## src/rtl/tone_scheduler_pkg.sv

```systemverilog
// rtl/tone_scheduler_pkg.sv - shared constants, types and helpers for the tone scheduler
// Contents: FSM state encoding, requester indices, payload field widths,
//           latched payload struct and the note-duration helper.
package tone_scheduler_pkg;

  localparam int NUM_REQ = 3;
  localparam int NOTE_W  = 3;
  localparam int OCT_W   = 2;
  localparam int LEN_W   = 3;
  localparam int CNT_W   = 10;

  localparam logic [1:0] REQ_ALERT = 2'd0;
  localparam logic [1:0] REQ_PLAY  = 2'd1;
  localparam logic [1:0] REQ_FREE  = 2'd2;

  typedef enum logic [1:0] {
    ST_IDLE = 2'd0,
    ST_PLAY = 2'd1,
    ST_GAP  = 2'd2
  } state_t;

  typedef struct packed {
    logic [NOTE_W-1:0] note;
    logic [OCT_W-1:0]  oct;
    logic [LEN_W-1:0]  len;
  } payload_t;

  // Note length in ms for a length code; callers keep UNIT_MS*8 <= 1023 so
  // the result always fits the 10-bit ms counter.
  function automatic logic [CNT_W-1:0] note_ticks(input logic [LEN_W-1:0] len,
                                                   input int unit_ms);
    int t;
    t = (int'(len) + 1) * unit_ms;
    return t[CNT_W-1:0];
  endfunction

endpackage

```

## src/rtl/tone_scheduler_if.sv

```systemverilog
// rtl/tone_scheduler_if.sv - requester-side handshake bundle of the tone scheduler
// Signals: req_valid[3], req_note[3x3], req_oct[3x2], req_len[3x3] from the
//          requesters; req_ready[3], done[3], aborted back to them.
// Modports: master = requester side, slave = scheduler side.
interface tone_scheduler_if;
  import tone_scheduler_pkg::*;

  logic [NUM_REQ-1:0]        req_valid;
  logic [NUM_REQ*NOTE_W-1:0] req_note;
  logic [NUM_REQ*OCT_W-1:0]  req_oct;
  logic [NUM_REQ*LEN_W-1:0]  req_len;
  logic [NUM_REQ-1:0]        req_ready;
  logic [NUM_REQ-1:0]        done;
  logic                      aborted;

  modport master (
    output req_valid, req_note, req_oct, req_len,
    input  req_ready, done, aborted
  );

  modport slave (
    input  req_valid, req_note, req_oct, req_len,
    output req_ready, done, aborted
  );

endinterface

```

## src/rtl/tone_scheduler_prio_arbiter3.sv

```systemverilog
// rtl/tone_scheduler_prio_arbiter3.sv - fixed-priority 3-way grant, index 0 highest
// Ports: req_i[2:0] request vector in, gnt_o[2:0] one-hot grant out (combinational).
module prio_arbiter3 (
  input  logic [2:0] req_i,
  output logic [2:0] gnt_o
);

  always_comb begin
    gnt_o = 3'b000;
    if (req_i[0])      gnt_o = 3'b001;
    else if (req_i[1]) gnt_o = 3'b010;
    else if (req_i[2]) gnt_o = 3'b100;
  end

endmodule

```

## src/rtl/tone_scheduler.sv

```systemverilog
// rtl/tone_scheduler.sv - shares one sound generator among three note requesters
// Ports: clk, rst (sync, active-high), tick_1ms (1 ms strobe), flush (abort note),
//        req_if (slave handshake bundle), tone_en/tone_note/tone_oct (generator
//        drive), busy (PLAY or GAP), owner (current owner index).
// Macro: TONE_SCHEDULER_PREEMPT_EN lets requester 0 preempt requesters 1 and 2.
module tone_scheduler
  import tone_scheduler_pkg::*;
#(
  parameter int UNIT_MS = 125,
  parameter int GAP_MS  = 20
) (
  input  logic              clk,
  input  logic              rst,
  input  logic              tick_1ms,
  input  logic              flush,
  tone_scheduler_if.slave   req_if,
  output logic              tone_en,
  output logic [NOTE_W-1:0] tone_note,
  output logic [OCT_W-1:0]  tone_oct,
  output logic              busy,
  output logic [1:0]        owner
);

  localparam logic [CNT_W-1:0] GAP_TICKS = CNT_W'(GAP_MS);

  state_t             state_q, state_d;
  logic [CNT_W-1:0]   cnt_q, cnt_d;
  payload_t           pay_q, pay_d;
  logic [1:0]         owner_q, owner_d;
  logic               tone_en_q, tone_en_d;
  logic [NOTE_W-1:0]  tone_note_q, tone_note_d;
  logic [OCT_W-1:0]   tone_oct_q, tone_oct_d;
  logic               busy_q, busy_d;
  logic [NUM_REQ-1:0] done_q, done_d;
  logic               aborted_q, aborted_d;

  logic [2:0]         gnt;
  logic [2:0]         ready_c;
  logic               take;
  logic [1:0]         take_idx;
  logic [CNT_W-1:0]   play_ticks;

  prio_arbiter3 u_arb (
    .req_i (req_if.req_valid),
    .gnt_o (gnt)
  );

  assign play_ticks = note_ticks(pay_q.len, UNIT_MS);

  always_comb begin
    state_d   = state_q;
    cnt_d     = cnt_q;
    pay_d     = pay_q;
    owner_d   = owner_q;
    done_d    = '0;
    aborted_d = 1'b0;
    ready_c   = 3'b000;
    take      = 1'b0;
    take_idx  = gnt[0] ? REQ_ALERT : (gnt[1] ? REQ_PLAY : REQ_FREE);

    case (state_q)
      ST_IDLE: begin
        if (|gnt) begin
          ready_c = gnt;
          take    = 1'b1;
        end
      end
      ST_PLAY, ST_GAP: begin
        if (flush) begin
          done_d[owner_q] = 1'b1;
          aborted_d       = 1'b1;
          state_d         = ST_IDLE;
          cnt_d           = '0;
        end
`ifdef TONE_SCHEDULER_PREEMPT_EN
        else if (req_if.req_valid[0] && (owner_q != REQ_ALERT)) begin
          done_d[owner_q] = 1'b1;
          aborted_d       = 1'b1;
          ready_c         = 3'b001;
          take            = 1'b1;
          take_idx        = REQ_ALERT;
        end
`endif
        else if (state_q == ST_PLAY) begin
          // The tick that completes the note also ends PLAY, so the tone is
          // heard across exactly (len+1)*UNIT_MS ticks.
          if (tick_1ms) begin
            if (cnt_q + 10'd1 == play_ticks) begin
              state_d = ST_GAP;
              cnt_d   = '0;
            end else begin
              cnt_d = cnt_q + 10'd1;
            end
          end
        end else begin
          // Counter parks at GAP_TICKS for one cycle: that is the final GAP
          // cycle carrying the registered done pulse.
          if (cnt_q == GAP_TICKS) begin
            state_d = ST_IDLE;
            cnt_d   = '0;
          end else if (tick_1ms) begin
            cnt_d = cnt_q + 10'd1;
            if (cnt_q + 10'd1 == GAP_TICKS) done_d[owner_q] = 1'b1;
          end
        end
      end
      default: begin
        state_d = ST_IDLE;
        cnt_d   = '0;
      end
    endcase

    if (take) begin
      state_d      = ST_PLAY;
      cnt_d        = '0;
      owner_d      = take_idx;
      pay_d.note   = req_if.req_note[take_idx*NOTE_W +: NOTE_W];
      pay_d.oct    = req_if.req_oct[take_idx*OCT_W +: OCT_W];
      pay_d.len    = req_if.req_len[take_idx*LEN_W +: LEN_W];
    end

    // Generator drive is registered from the next state so it changes on the
    // same edge as the FSM.
    tone_en_d   = (state_d == ST_PLAY) && (pay_d.note != '0);
    tone_note_d = (state_d == ST_PLAY) ? pay_d.note : '0;
    tone_oct_d  = (state_d == ST_PLAY) ? pay_d.oct  : '0;
    busy_d      = (state_d != ST_IDLE);
  end

  always_ff @(posedge clk) begin
    if (rst) begin
      state_q     <= ST_IDLE;
      cnt_q       <= '0;
      pay_q       <= '0;
      owner_q     <= '0;
      tone_en_q   <= 1'b0;
      tone_note_q <= '0;
      tone_oct_q  <= '0;
      busy_q      <= 1'b0;
      done_q      <= '0;
      aborted_q   <= 1'b0;
    end else begin
      state_q     <= state_d;
      cnt_q       <= cnt_d;
      pay_q       <= pay_d;
      owner_q     <= owner_d;
      tone_en_q   <= tone_en_d;
      tone_note_q <= tone_note_d;
      tone_oct_q  <= tone_oct_d;
      busy_q      <= busy_d;
      done_q      <= done_d;
      aborted_q   <= aborted_d;
    end
  end

  // Ready must pulse in the acceptance cycle, so it stays combinational;
  // reset masks it.
  assign req_if.req_ready = rst ? 3'b000 : ready_c;
  assign req_if.done      = done_q;
  assign req_if.aborted   = aborted_q;
  assign tone_en          = tone_en_q;
  assign tone_note        = tone_note_q;
  assign tone_oct         = tone_oct_q;
  assign busy             = busy_q;
  assign owner            = owner_q;

endmodule

```

## src/flat_wrapper.sv

```systemverilog
// flat-port wrapper written by rule: the top's interface ports become plain ports
module tone_scheduler_flat import tone_scheduler_pkg::*;
#(
  parameter int UNIT_MS = 125,
  parameter int GAP_MS  = 20
)
  (clk, rst, tick_1ms, flush, tone_en, tone_note, tone_oct, busy, owner, req_if_req_valid, req_if_req_note, req_if_req_oct, req_if_req_len, req_if_req_ready, req_if_done, req_if_aborted);
  tone_scheduler_if req_if_i ();
  input  logic clk;
  input  logic rst;
  input  logic tick_1ms;
  input  logic flush;
  output logic tone_en;
  output logic [NOTE_W-1:0] tone_note;
  output logic [OCT_W-1:0] tone_oct;
  output logic busy;
  output logic [1:0] owner;
  input wire logic [$bits(req_if_i.req_valid)-1:0] req_if_req_valid;
  input wire logic [$bits(req_if_i.req_note)-1:0] req_if_req_note;
  input wire logic [$bits(req_if_i.req_oct)-1:0] req_if_req_oct;
  input wire logic [$bits(req_if_i.req_len)-1:0] req_if_req_len;
  output wire logic [$bits(req_if_i.req_ready)-1:0] req_if_req_ready;
  output wire logic [$bits(req_if_i.done)-1:0] req_if_done;
  output wire logic [$bits(req_if_i.aborted)-1:0] req_if_aborted;
  assign req_if_i.req_valid = req_if_req_valid;
  assign req_if_i.req_note = req_if_req_note;
  assign req_if_i.req_oct = req_if_req_oct;
  assign req_if_i.req_len = req_if_req_len;
  assign req_if_req_ready = req_if_i.req_ready;
  assign req_if_done = req_if_i.done;
  assign req_if_aborted = req_if_i.aborted;
  tone_scheduler #(.UNIT_MS(UNIT_MS), .GAP_MS(GAP_MS)) u_core (.clk(clk), .rst(rst), .tick_1ms(tick_1ms), .flush(flush), .req_if(req_if_i), .tone_en(tone_en), .tone_note(tone_note), .tone_oct(tone_oct), .busy(busy), .owner(owner));
endmodule
```

## config.mk

```make
export PLATFORM = asap7
export DESIGN_NAME = tone_scheduler_flat
export DESIGN_NICKNAME = d
export VERILOG_FILES = /design/src/rtl/tone_scheduler_pkg.sv /design/src/rtl/tone_scheduler_if.sv /design/src/rtl/tone_scheduler_prio_arbiter3.sv /design/src/rtl/tone_scheduler.sv /design/src/flat_wrapper.sv
export SDC_FILE = /design/constraint.sdc
export NUM_CORES = 1
export LEC_CHECK = 0
export BUFFER_PORTS_ARGS = -buffer_cell BUFx3_ASAP7_75t_R
export CORE_UTILIZATION = 35
export CORNER = BC
export DETAILED_ROUTE_END_ITERATION = 6
export PLACE_DENSITY = 0.67
export SLEW_MARGIN = 20
export SYNTH_ARGS = -nofsm -noshare
export SYNTH_HDL_FRONTEND = slang
export SYNTH_SLANG_ARGS = --single-unit
```

## constraint.sdc

```tcl
# times in ps, capacitances in fF
create_clock -name clk -period 370 [get_ports clk]
set_clock_uncertainty 20 [all_clocks]
set_input_delay 74 -clock clk [delete_from_list [all_inputs] [get_ports clk]]
set_output_delay 74 -clock clk [all_outputs]
set_load 0.5 [all_outputs]
```

==> results of run 1 <==
-- metrics by stage --
step / area, sq um / instances / setup slack [ps] / hold WS (ps)
after floorplan: 31.5 / 274 / 76.1 / 17.7
after global placement: 36.0 / 369 / 62.8 / 18.1
after detailed placement: 36.0 / 369 / 58.5 / 18.8
after CTS: 36.9 / 377 / 62.2 / 19.5
after global routing: 36.9 / 377 / 54.3 / 20.1
final: 36.9 / 377 / 59.5 / 19.0
-- cells by family (layout without fill, tap and decap cells) --
family                    count (synthesis)  after routing  share of synthesized area [%]
AOI/OAI and AO/OA                        66             66                           23.6
xor gates and xnor gates                  6              6                           3.05
buffers and inverters                    59             94                           11.0
DFF                                      33             33                           30.5
and+or+nand+nor                         110            110                           31.8
-- power groups by stage --
stage	sequential, mW	combinational [mW]	clock [mW]
2_1_floorplan	0.155	0.0641	0
3_3_place_gp	0.158	0.0811	0
3_5_place_dp	0.158	0.0814	0
4_1_cts	0.153	0.0816	0.114
5_1_grt	0.154	0.0851	0.118
6_report	0.153	0.0811	0.113
-- cells in the final DEF, fill, tap and decap left out, types with 2 or more instances in the layout --
| cell | n |
|---|---|
| AO221x1 | 2 |
| XNOR2x2 | 4 |
| AND3x1 | 18 |
| INVx1 | 36 |
| NAND2x1 | 20 |
| AND2x2 | 12 |
| BUFx2 | 5 |
| OR3x1 | 6 |
| XOR2x2 | 2 |
| OA211x2 | 10 |
| AND4x1 | 6 |
| AO21x1 | 10 |
| AOI21x1 | 5 |
| OR4x1 | 2 |
| OA21x2 | 31 |
| BUFx3 | 49 |
| DFFHQNx1 | 33 |
| OR2x2 | 4 |
| NOR3x1 | 2 |
| AOI211x1 | 4 |
| NOR2x1 | 35 |
-- per-layer routing --
layer	vias up	routed length [um]	track usage [%]
M7	-	0	0
M6	0	0	0
M5	0	28	2.33
M4	36	41	1.83
M3	107	267	10.4
M2	1156	234	12.3
M1	969	-	-
-- final cells by class --
cell class | count | area [sq um] | area share (%)
inverter | 37 | 1.63 | 4.42
clock buffer | 6 | 0.802 | 2.17
tap | 68 | 1.98 | 5.37
timing repair buffer | 49 | 4.29 | 11.6
clock inverter | 2 | 0.175 | 0.474
sequential | 33 | 9.62 | 26.1
multi-input combinational | 182 | 18.4 | 49.9
-- final timing paths --
path	endpoint	slack [ps]	cells after the start
setup reg to reg	u_core.cnt_q[3]	60	8
hold reg to reg	u_core.req_if.done[0]	19	1
setup / recovery	u_core.cnt_q[3]	60	8
hold / removal	u_core.req_if.done[0]	19	1
-- registers in the layout, indices dropped and copies added, names as in the netlist, 2 cells and up --
name,cells
u_core.state_q,2
u_core.owner,2
u_core.tone_oct,2
u_core.cnt_q,10
u_core.req_if.done,3
u_core.tone_note,3
u_core.pay_q,8
==> out/results.tsv, run 1 <==
metric	value	unit
diodes	0	
seqPwrFrac	44.0	%
cpPeakStageDelay	63	ps
hold_start	u_core.owner[0]	
post_cts_resize_count	0	
min_period	310	ps
final_util	42.6	%
grt_pass1_wl	970	um
yosysWarnings	1	
max_cap_viol_count	0	
cts-buffers-inserted	5	
cp-start-kind	flop	
cts_num_sinks	33	
crit_arrival	332	ps
drc_errors	0	
worst_pin_slew	112	ps
path_cells	OR5x2 > NOR2x1 > XNOR2x2 > OR4x1 > OA21x2 > OA21x2 > OA211x2 > OA21x2	
max_freq	3.22	GHz
ctsHoldBuffers	0	
track_usage	5.50	%
grt_pass1_vias	2199	
p_comb_share	23.4	%
finalMaxSlewViolations	0	
ctsRootBufferMaster	BUFx2	
crit_family	simple AND/OR/NAND/NOR gates	
core_area	86.8	sq um
wirelength	572	um
n_fill_cell	443	
setup_violations	0	
syn_area	31.5	sq um
path_class	flop to flop	
clk_path_buf_depth	2	
synth_flop_cell	DFFHQNx1	
hold_class	flop to flop	
avgSynthCellArea	0.115	sq um
grt_overflow_total	0	
synth_cells	274	
synth_largest_area_cell	DFFHQNx1	
path_common_cell	OA21x2	
htree_levels	2	
grt_max_degree	20	
clkLatencyLatePin	40	ps
ys_seq_area_share	30.5	%
synth_commonest_cells	INVx1 (36), NOR2x1 (35), DFFHQNx1 (33)	
yosysUniqueCellTypes	33	
first_pass_iters	3	
yosysTopAreaCellShare	30.5	%
drive_above_1_share	41.1	%
slew-limit-headroom	65.0	%
synth_area_leaders	DFFHQNx1 (31%), OA21x2 (10%), NOR2x1 (9.7%), NAND2x1 (5.6%), AND3x1 (5.0%)	
drt-initial-drc-count	69	
yosys_register_bits	33	
hpwl	438	um
path_clk_slew	26	ps
port_buffers	46	
p_int	0.247	mW
wl_per_cell	1.52	um
rsz0062_at_grt	no	
p_sw	0.100	mW
synth_fp_nets	305	
switching_share	28.9	%
start_util	36.3	%
critPathBufInv	0	
period_share	83.9	%
clockPowerShare	32.6	%
vias	2268	
cts_setup_buffers	0	
nets	339	
ir_worst_vdd	2.58	mV
async_reset_ff_share	0	%
final.setup.tns	0	ps
rows	34	
fp.dieW	11.5	um
cp-end-kind	flop	
power.total	0.347	mW
synthMostInstantiatedCell	INVx1	
crit_slowest_cell	DFFHQNx1	
final_antenna_net_count	0	
power_density	9400	nW/um^2
ios	47	
dieArea	132	sq um
gp_congestion	0.560	
status	completed	
via_per_inst	6.02	
area_growth	17.2	%
finalHoldViolCount	0	
startpoint	u_core.cnt_q[2]	
crit_path_max_fanout	10	
r2r-start	u_core.cnt_q[2]	
required	392	ps
die_height	11.5	um
leakage	23.1	nW
cts_tree	done	
(Power assumes the default switching activity.)
==> inputs of run 2 (changes only) <==
==> constraint.sdc (replaced) <==
# times in ps, capacitances in fF
create_clock -name clk -period 320 [get_ports clk]
set_clock_uncertainty 20 [all_clocks]
set_input_delay 64 -clock clk [delete_from_list [all_inputs] [get_ports clk]]
set_output_delay 64 -clock clk [all_outputs]
set_load 0.5 [all_outputs]
==> out/results.tsv, run 2 (synthesis gave the netlist of run 1 again) <==
metric	value	unit	change
largest_register_ffs	10		unchanged
dieArea	132	sq um	unchanged
path_class	flop to flop		
cpPeakStageDelay	54	ps	-9 ps
diodes	0		unchanged
slew-limit-headroom	72.4	%	+7.3 points
power_density	10700	nW/um^2	+14%
core_area	86.8	sq um	unchanged
cp-start-kind	flop		
drc_errors	0		unchanged
worst_pin_slew	88.5	ps	-23.5 ps
startpoint	u_core.cnt_q[4]		
layout_commonest_cell	BUFx3		
vias	2386		+5.2%
first_pass_iters	4		+1
fp.dieW	11.5	um	unchanged
crit_path_max_fanout	10		unchanged
area_growth	19.2	%	
r2r-start	u_core.cnt_q[4]		
critPathBufInv	0		unchanged
crit_slowest_cell	DFFHQNx1		
max_freq	3.49	GHz	+8.5%
regMostFlops	u_core.cnt_q		
crit_arrival	310	ps	-23 ps
htree_levels	2		unchanged
post_cts_resize_count	0		unchanged
final_cell_mix	BUFx3 (56), INVx1 (36), NOR2x1 (35)		
place_inst	376		+1.9%
crit_family	simple AND/OR/NAND/NOR gates		
stdcell_count	384		+1.9%
max_cap_viol_count	0		unchanged
status	completed		
cp-end-kind	flop		
grt_overflow_total	0		unchanged
grt_max_degree	20		unchanged
clkLatencyLatePin	40	ps	about the same
whs	19.0	ps	-0.0113 ps
ctsHoldBuffers	0		unchanged
hold_start	flush		
leakage	24.0	nW	+3.5%
min_period	286	ps	-24.2 ps
drive_above_1_share	42.4	%	+1.3 points
via_per_inst	6.21		+3.3%
cts_tree	done		
rows	34		unchanged
rsz0062_at_grt	no		
setup_violations	0		unchanged
ctsRootBufferMaster	BUFx2		
grt_pass1_vias	2283		+3.8%
hold_class	primary input to flop		
path_clk_slew	28	ps	+2 ps
path_cells	OR5x2 > AND2x2 > OR3x1 > OR4x1 > OA21x2 > OA21x2 > OA211x2 > OA21x2		
track_usage	5.65	%	+0.15 points
period_share	89.5	%	+5.5 points
reg_top3	u_core.cnt_q: 10 flops, u_core.pay_q: 8 flops		
power.total	0.402	mW	+16%
nets	346		+2.1%
gp_congestion	0.568		+1.4%
clk_path_buf_depth	2		unchanged
finalMaxSlewViolations	0		unchanged
wl_per_cell	1.52	um	+0.41%
wirelength	585	um	+2.3%
start_util	36.3	%	unchanged
cts_num_sinks	33		unchanged
grt_pass1_wl	988	um	+1.9%
cts-buffers-inserted	5		unchanged
ir_worst_vdd	3.46	mV	+34%
drt-initial-drc-count	85		+23%
final.setup.tns	0	ps	unchanged
ios	47		unchanged
die_height	11.5	um	unchanged
cts_setup_buffers	0		unchanged
path_common_cell	OA21x2		
port_buffers	46		unchanged
required	343	ps	-49 ps
finalHoldViolCount	0		unchanged
final_antenna_net_count	0		unchanged
hpwl	461	um	+5.2%
-- run 2: cell count changes in the layout (fill, tap and decap cells not counted), sizes merged --
cell / delta
BUF: +7
-- run 2: final timing paths --
kind                                               to  slack (ps)  depth (start not counted)
worst min-delay path            u_core.req_if.aborted          19                          2
worst max-delay path                  u_core.cnt_q[3]          34                          8
worst min register to register  u_core.req_if.done[0]          19                          1
worst max register to register        u_core.cnt_q[3]          34                          8
-- run 2: per-stage QoR --
step / utilization (%) / setup slack [ps] / cell area, sq um
5_1_grt: 43.3 / 27.5 / 37.5
3_3_place_gp: 42.2 / 33.8 / 36.6
4_1_cts: 43.3 / 34.0 / 37.5
3_5_place_dp: 42.2 / 31.0 / 36.6
6_report: 43.3 / 33.7 / 37.5
2_1_floorplan: - / 26.1 / 31.5
-- run 2: power breakdown --
part           total (mW)  internal (mW)  leakage (nW)  switching (mW)
registers           0.175          0.169          5.36         0.00586
clock network       0.129         0.0671         0.805          0.0622
logic              0.0976         0.0507          17.8          0.0469
total               0.402          0.287          24.0           0.115
-- run 2: layout make-up --
type,count,area [sq um]
Clock buffer,6,0.802
Clock inverter,2,0.175
Fill cell,436,49.2
Inverter,37,1.63
Multi-Input combinational cell,182,18.4
Sequential cell,33,9.62
Tap cell,68,1.98
Timing Repair Buffer,56,4.90
-- run 2: metal layers --
layer | wire length, um | GRT usage [%] | vias up
M7 | 0 | 0 | -
M6 | 0 | 0 | 0
M5 | 27 | 2.36 | 0
M4 | 49 | 1.74 | 37
M3 | 275 | 10.9 | 121
M2 | 232 | 12.6 | 1245
M1 | - | - | 983
-- run 2: worst register-to-register path: stages (launching register included) --
cell and delay (ps):
DFFHQNx1 54, OR5x2 52, AND2x2 20, OR3x1 25, OR4x1 26, OA21x2 17, OA21x2 25, OA211x2 34
OA21x2 17
==> inputs of run 3 (changes only) <==
--- a/config.mk
+++ b/config.mk
@@ -10,6 +10,7 @@
 export CORNER = BC
 export DETAILED_ROUTE_END_ITERATION = 6
 export PLACE_DENSITY = 0.67
+export REMOVE_ABC_BUFFERS = 1
 export SLEW_MARGIN = 20
 export SYNTH_ARGS = -nofsm -noshare
 export SYNTH_HDL_FRONTEND = slang
==> out/results.tsv, run 3 (synthesis gave the netlist of run 1 again) <==
metric	value	unit	change
final.setup.tns	0	ps	unchanged
finalHoldViolCount	0		unchanged
layout_commonest_cell	BUFx3		
power.total	0.436	mW	+8.4%
core_area	86.8	sq um	unchanged
final_antenna_net_count	0		unchanged
cts_setup_buffers	0		unchanged
rows	34		unchanged
r2r-start	u_core.cnt_q[2]		
regMostFlops	u_core.cnt_q		
crit_path_max_fanout	10		unchanged
grt_overflow_total	0		unchanged
hpwl	467	um	+1.2%
grt_max_degree	20		unchanged
post-place-ws	31.3	ps	+0.289 ps
rsz0062_at_grt	no		
rrSetupSlack	32	ps	-2 ps
stdcell_count	384		unchanged
hold_class	flop to flop		
min_path_cells	1		-1
ios	47		unchanged
clkLatencyLatePin	39	ps	about the same
cp-end-kind	flop		
worst_pin_slew	82.5	ps	-5.92 ps
final_cell_mix	BUFx3 (56), INVx1 (36), NOR2x1 (35)		
wirelength	575	um	-1.7%
holdPathEnd	u_core.req_if.done[2]		
slew-limit-headroom	74.2	%	+1.9 points
cts_num_sinks	33		unchanged
crit_arrival	311	ps	about the same
r2r_cells	8		unchanged
cts-buffers-inserted	5		unchanged
max_cap_viol_count	0		unchanged
grt_pass1_wl	934	um	-5.5%
drive_above_1_share	42.4	%	unchanged
gp_congestion	0.533		-6.1%
die_height	11.5	um	unchanged
startpoint	u_core.cnt_q[2]		
grt_pass1_vias	2199		-3.7%
start_util	36.3	%	unchanged
min_period	288	ps	+1.86 ps
dieArea	132	sq um	unchanged
finalMaxSlewViolations	0		unchanged
wl_per_cell	1.50	um	-1.7%
drt-initial-drc-count	67		-21%
reg_top3	u_core.cnt_q: 10 flops, u_core.pay_q: 8 flops		
diodes	0		unchanged
port_buffers	46		unchanged
status	completed		
fin_ws	31.8	ps	-1.86 ps
dpl_cell_area	36.6	sq um	unchanged
place_inst	376		unchanged
ctsRootBufferMaster	BUFx2		
final_cell_area	37.8	sq um	+0.78%
via_per_inst	6.07		-2.3%
clk_path_buf_depth	2		unchanged
path_class	flop to flop		
hold_start	u_core.owner[0]		
ctsHoldBuffers	0		unchanged
ir_worst_vdd	2.78	mV	-20%
power_density	11500	nW/um^2	+7.5%
required	342	ps	about the same
path_clk_slew	26	ps	-2 ps
cp-start-kind	flop		
r2r_end	u_core.cnt_q[3]		
fp.dieW	11.5	um	unchanged
post_cts_resize_count	0		unchanged
area_growth	20.1	%	
leakage	24.2	nW	+1.0%
track_usage	5.39	%	-0.26 points
htree_levels	2		unchanged
nets	346		unchanged
setup_violations	0		unchanged
drc_errors	0		unchanged
max_freq	3.47	GHz	-0.65%
first_pass_iters	3		-1
period_share	90.0	%	+0.58 points
vias	2330		-2.3%
largest_register_ffs	10		unchanged
cts_tree	done		
run 3: area by class of cell:
cell class	count	area, sq um
Sequential cell	33	9.62
Tap cell	68	1.98
Multi-Input combinational cell	182	18.4
Timing Repair Buffer	56	4.90
Inverter	37	1.63
Clock buffer	8	1.27
Fill cell	455	48.9
run 3: worst max-delay path by stage:
| stage | endpoint | slack (ps) |
|---|---|---|
| CTS | u_core.cnt_q[3] | 34 |
| detailed placement | u_core.cnt_q[3] | 31 |
| finish | u_core.cnt_q[3] | 32 |
| global placement | u_core.cnt_q[3] | 34 |
| global route | u_core.cnt_q[3] | 27 |
| floorplan | u_core.cnt_q[3] | 21 |
run 3: report_power, final:
part           switching, mW  internal (mW)
Combinational         0.0460         0.0513
Sequential           0.00624          0.169
Clock                 0.0583          0.105
run 3: critical path, cell delays in order, from the launching register on:
cell and delay (ps):
DFFHQNx1 57, OR5x2 51, AND2x2 19, OR3x1 25, OR4x1 26, OA21x2 17, OA21x2 25, OA211x2 31
OA21x2 17
run 3: routing by layer:
layer  routed length, um  GRT usage, %
M3                   265          10.3
M6                     0             0
M5                    41          3.17
M2                   232          11.5
M7                     0             0
M4                    36          1.50
run 3: stage by stage:
stage	utilization [%]	hold WS [ps]
finish	43.6	18.8
CTS	43.6	19.3
global route	43.6	18.0
global placement	42.2	18.4
floorplan	-	17.7
detailed placement	42.2	19.5
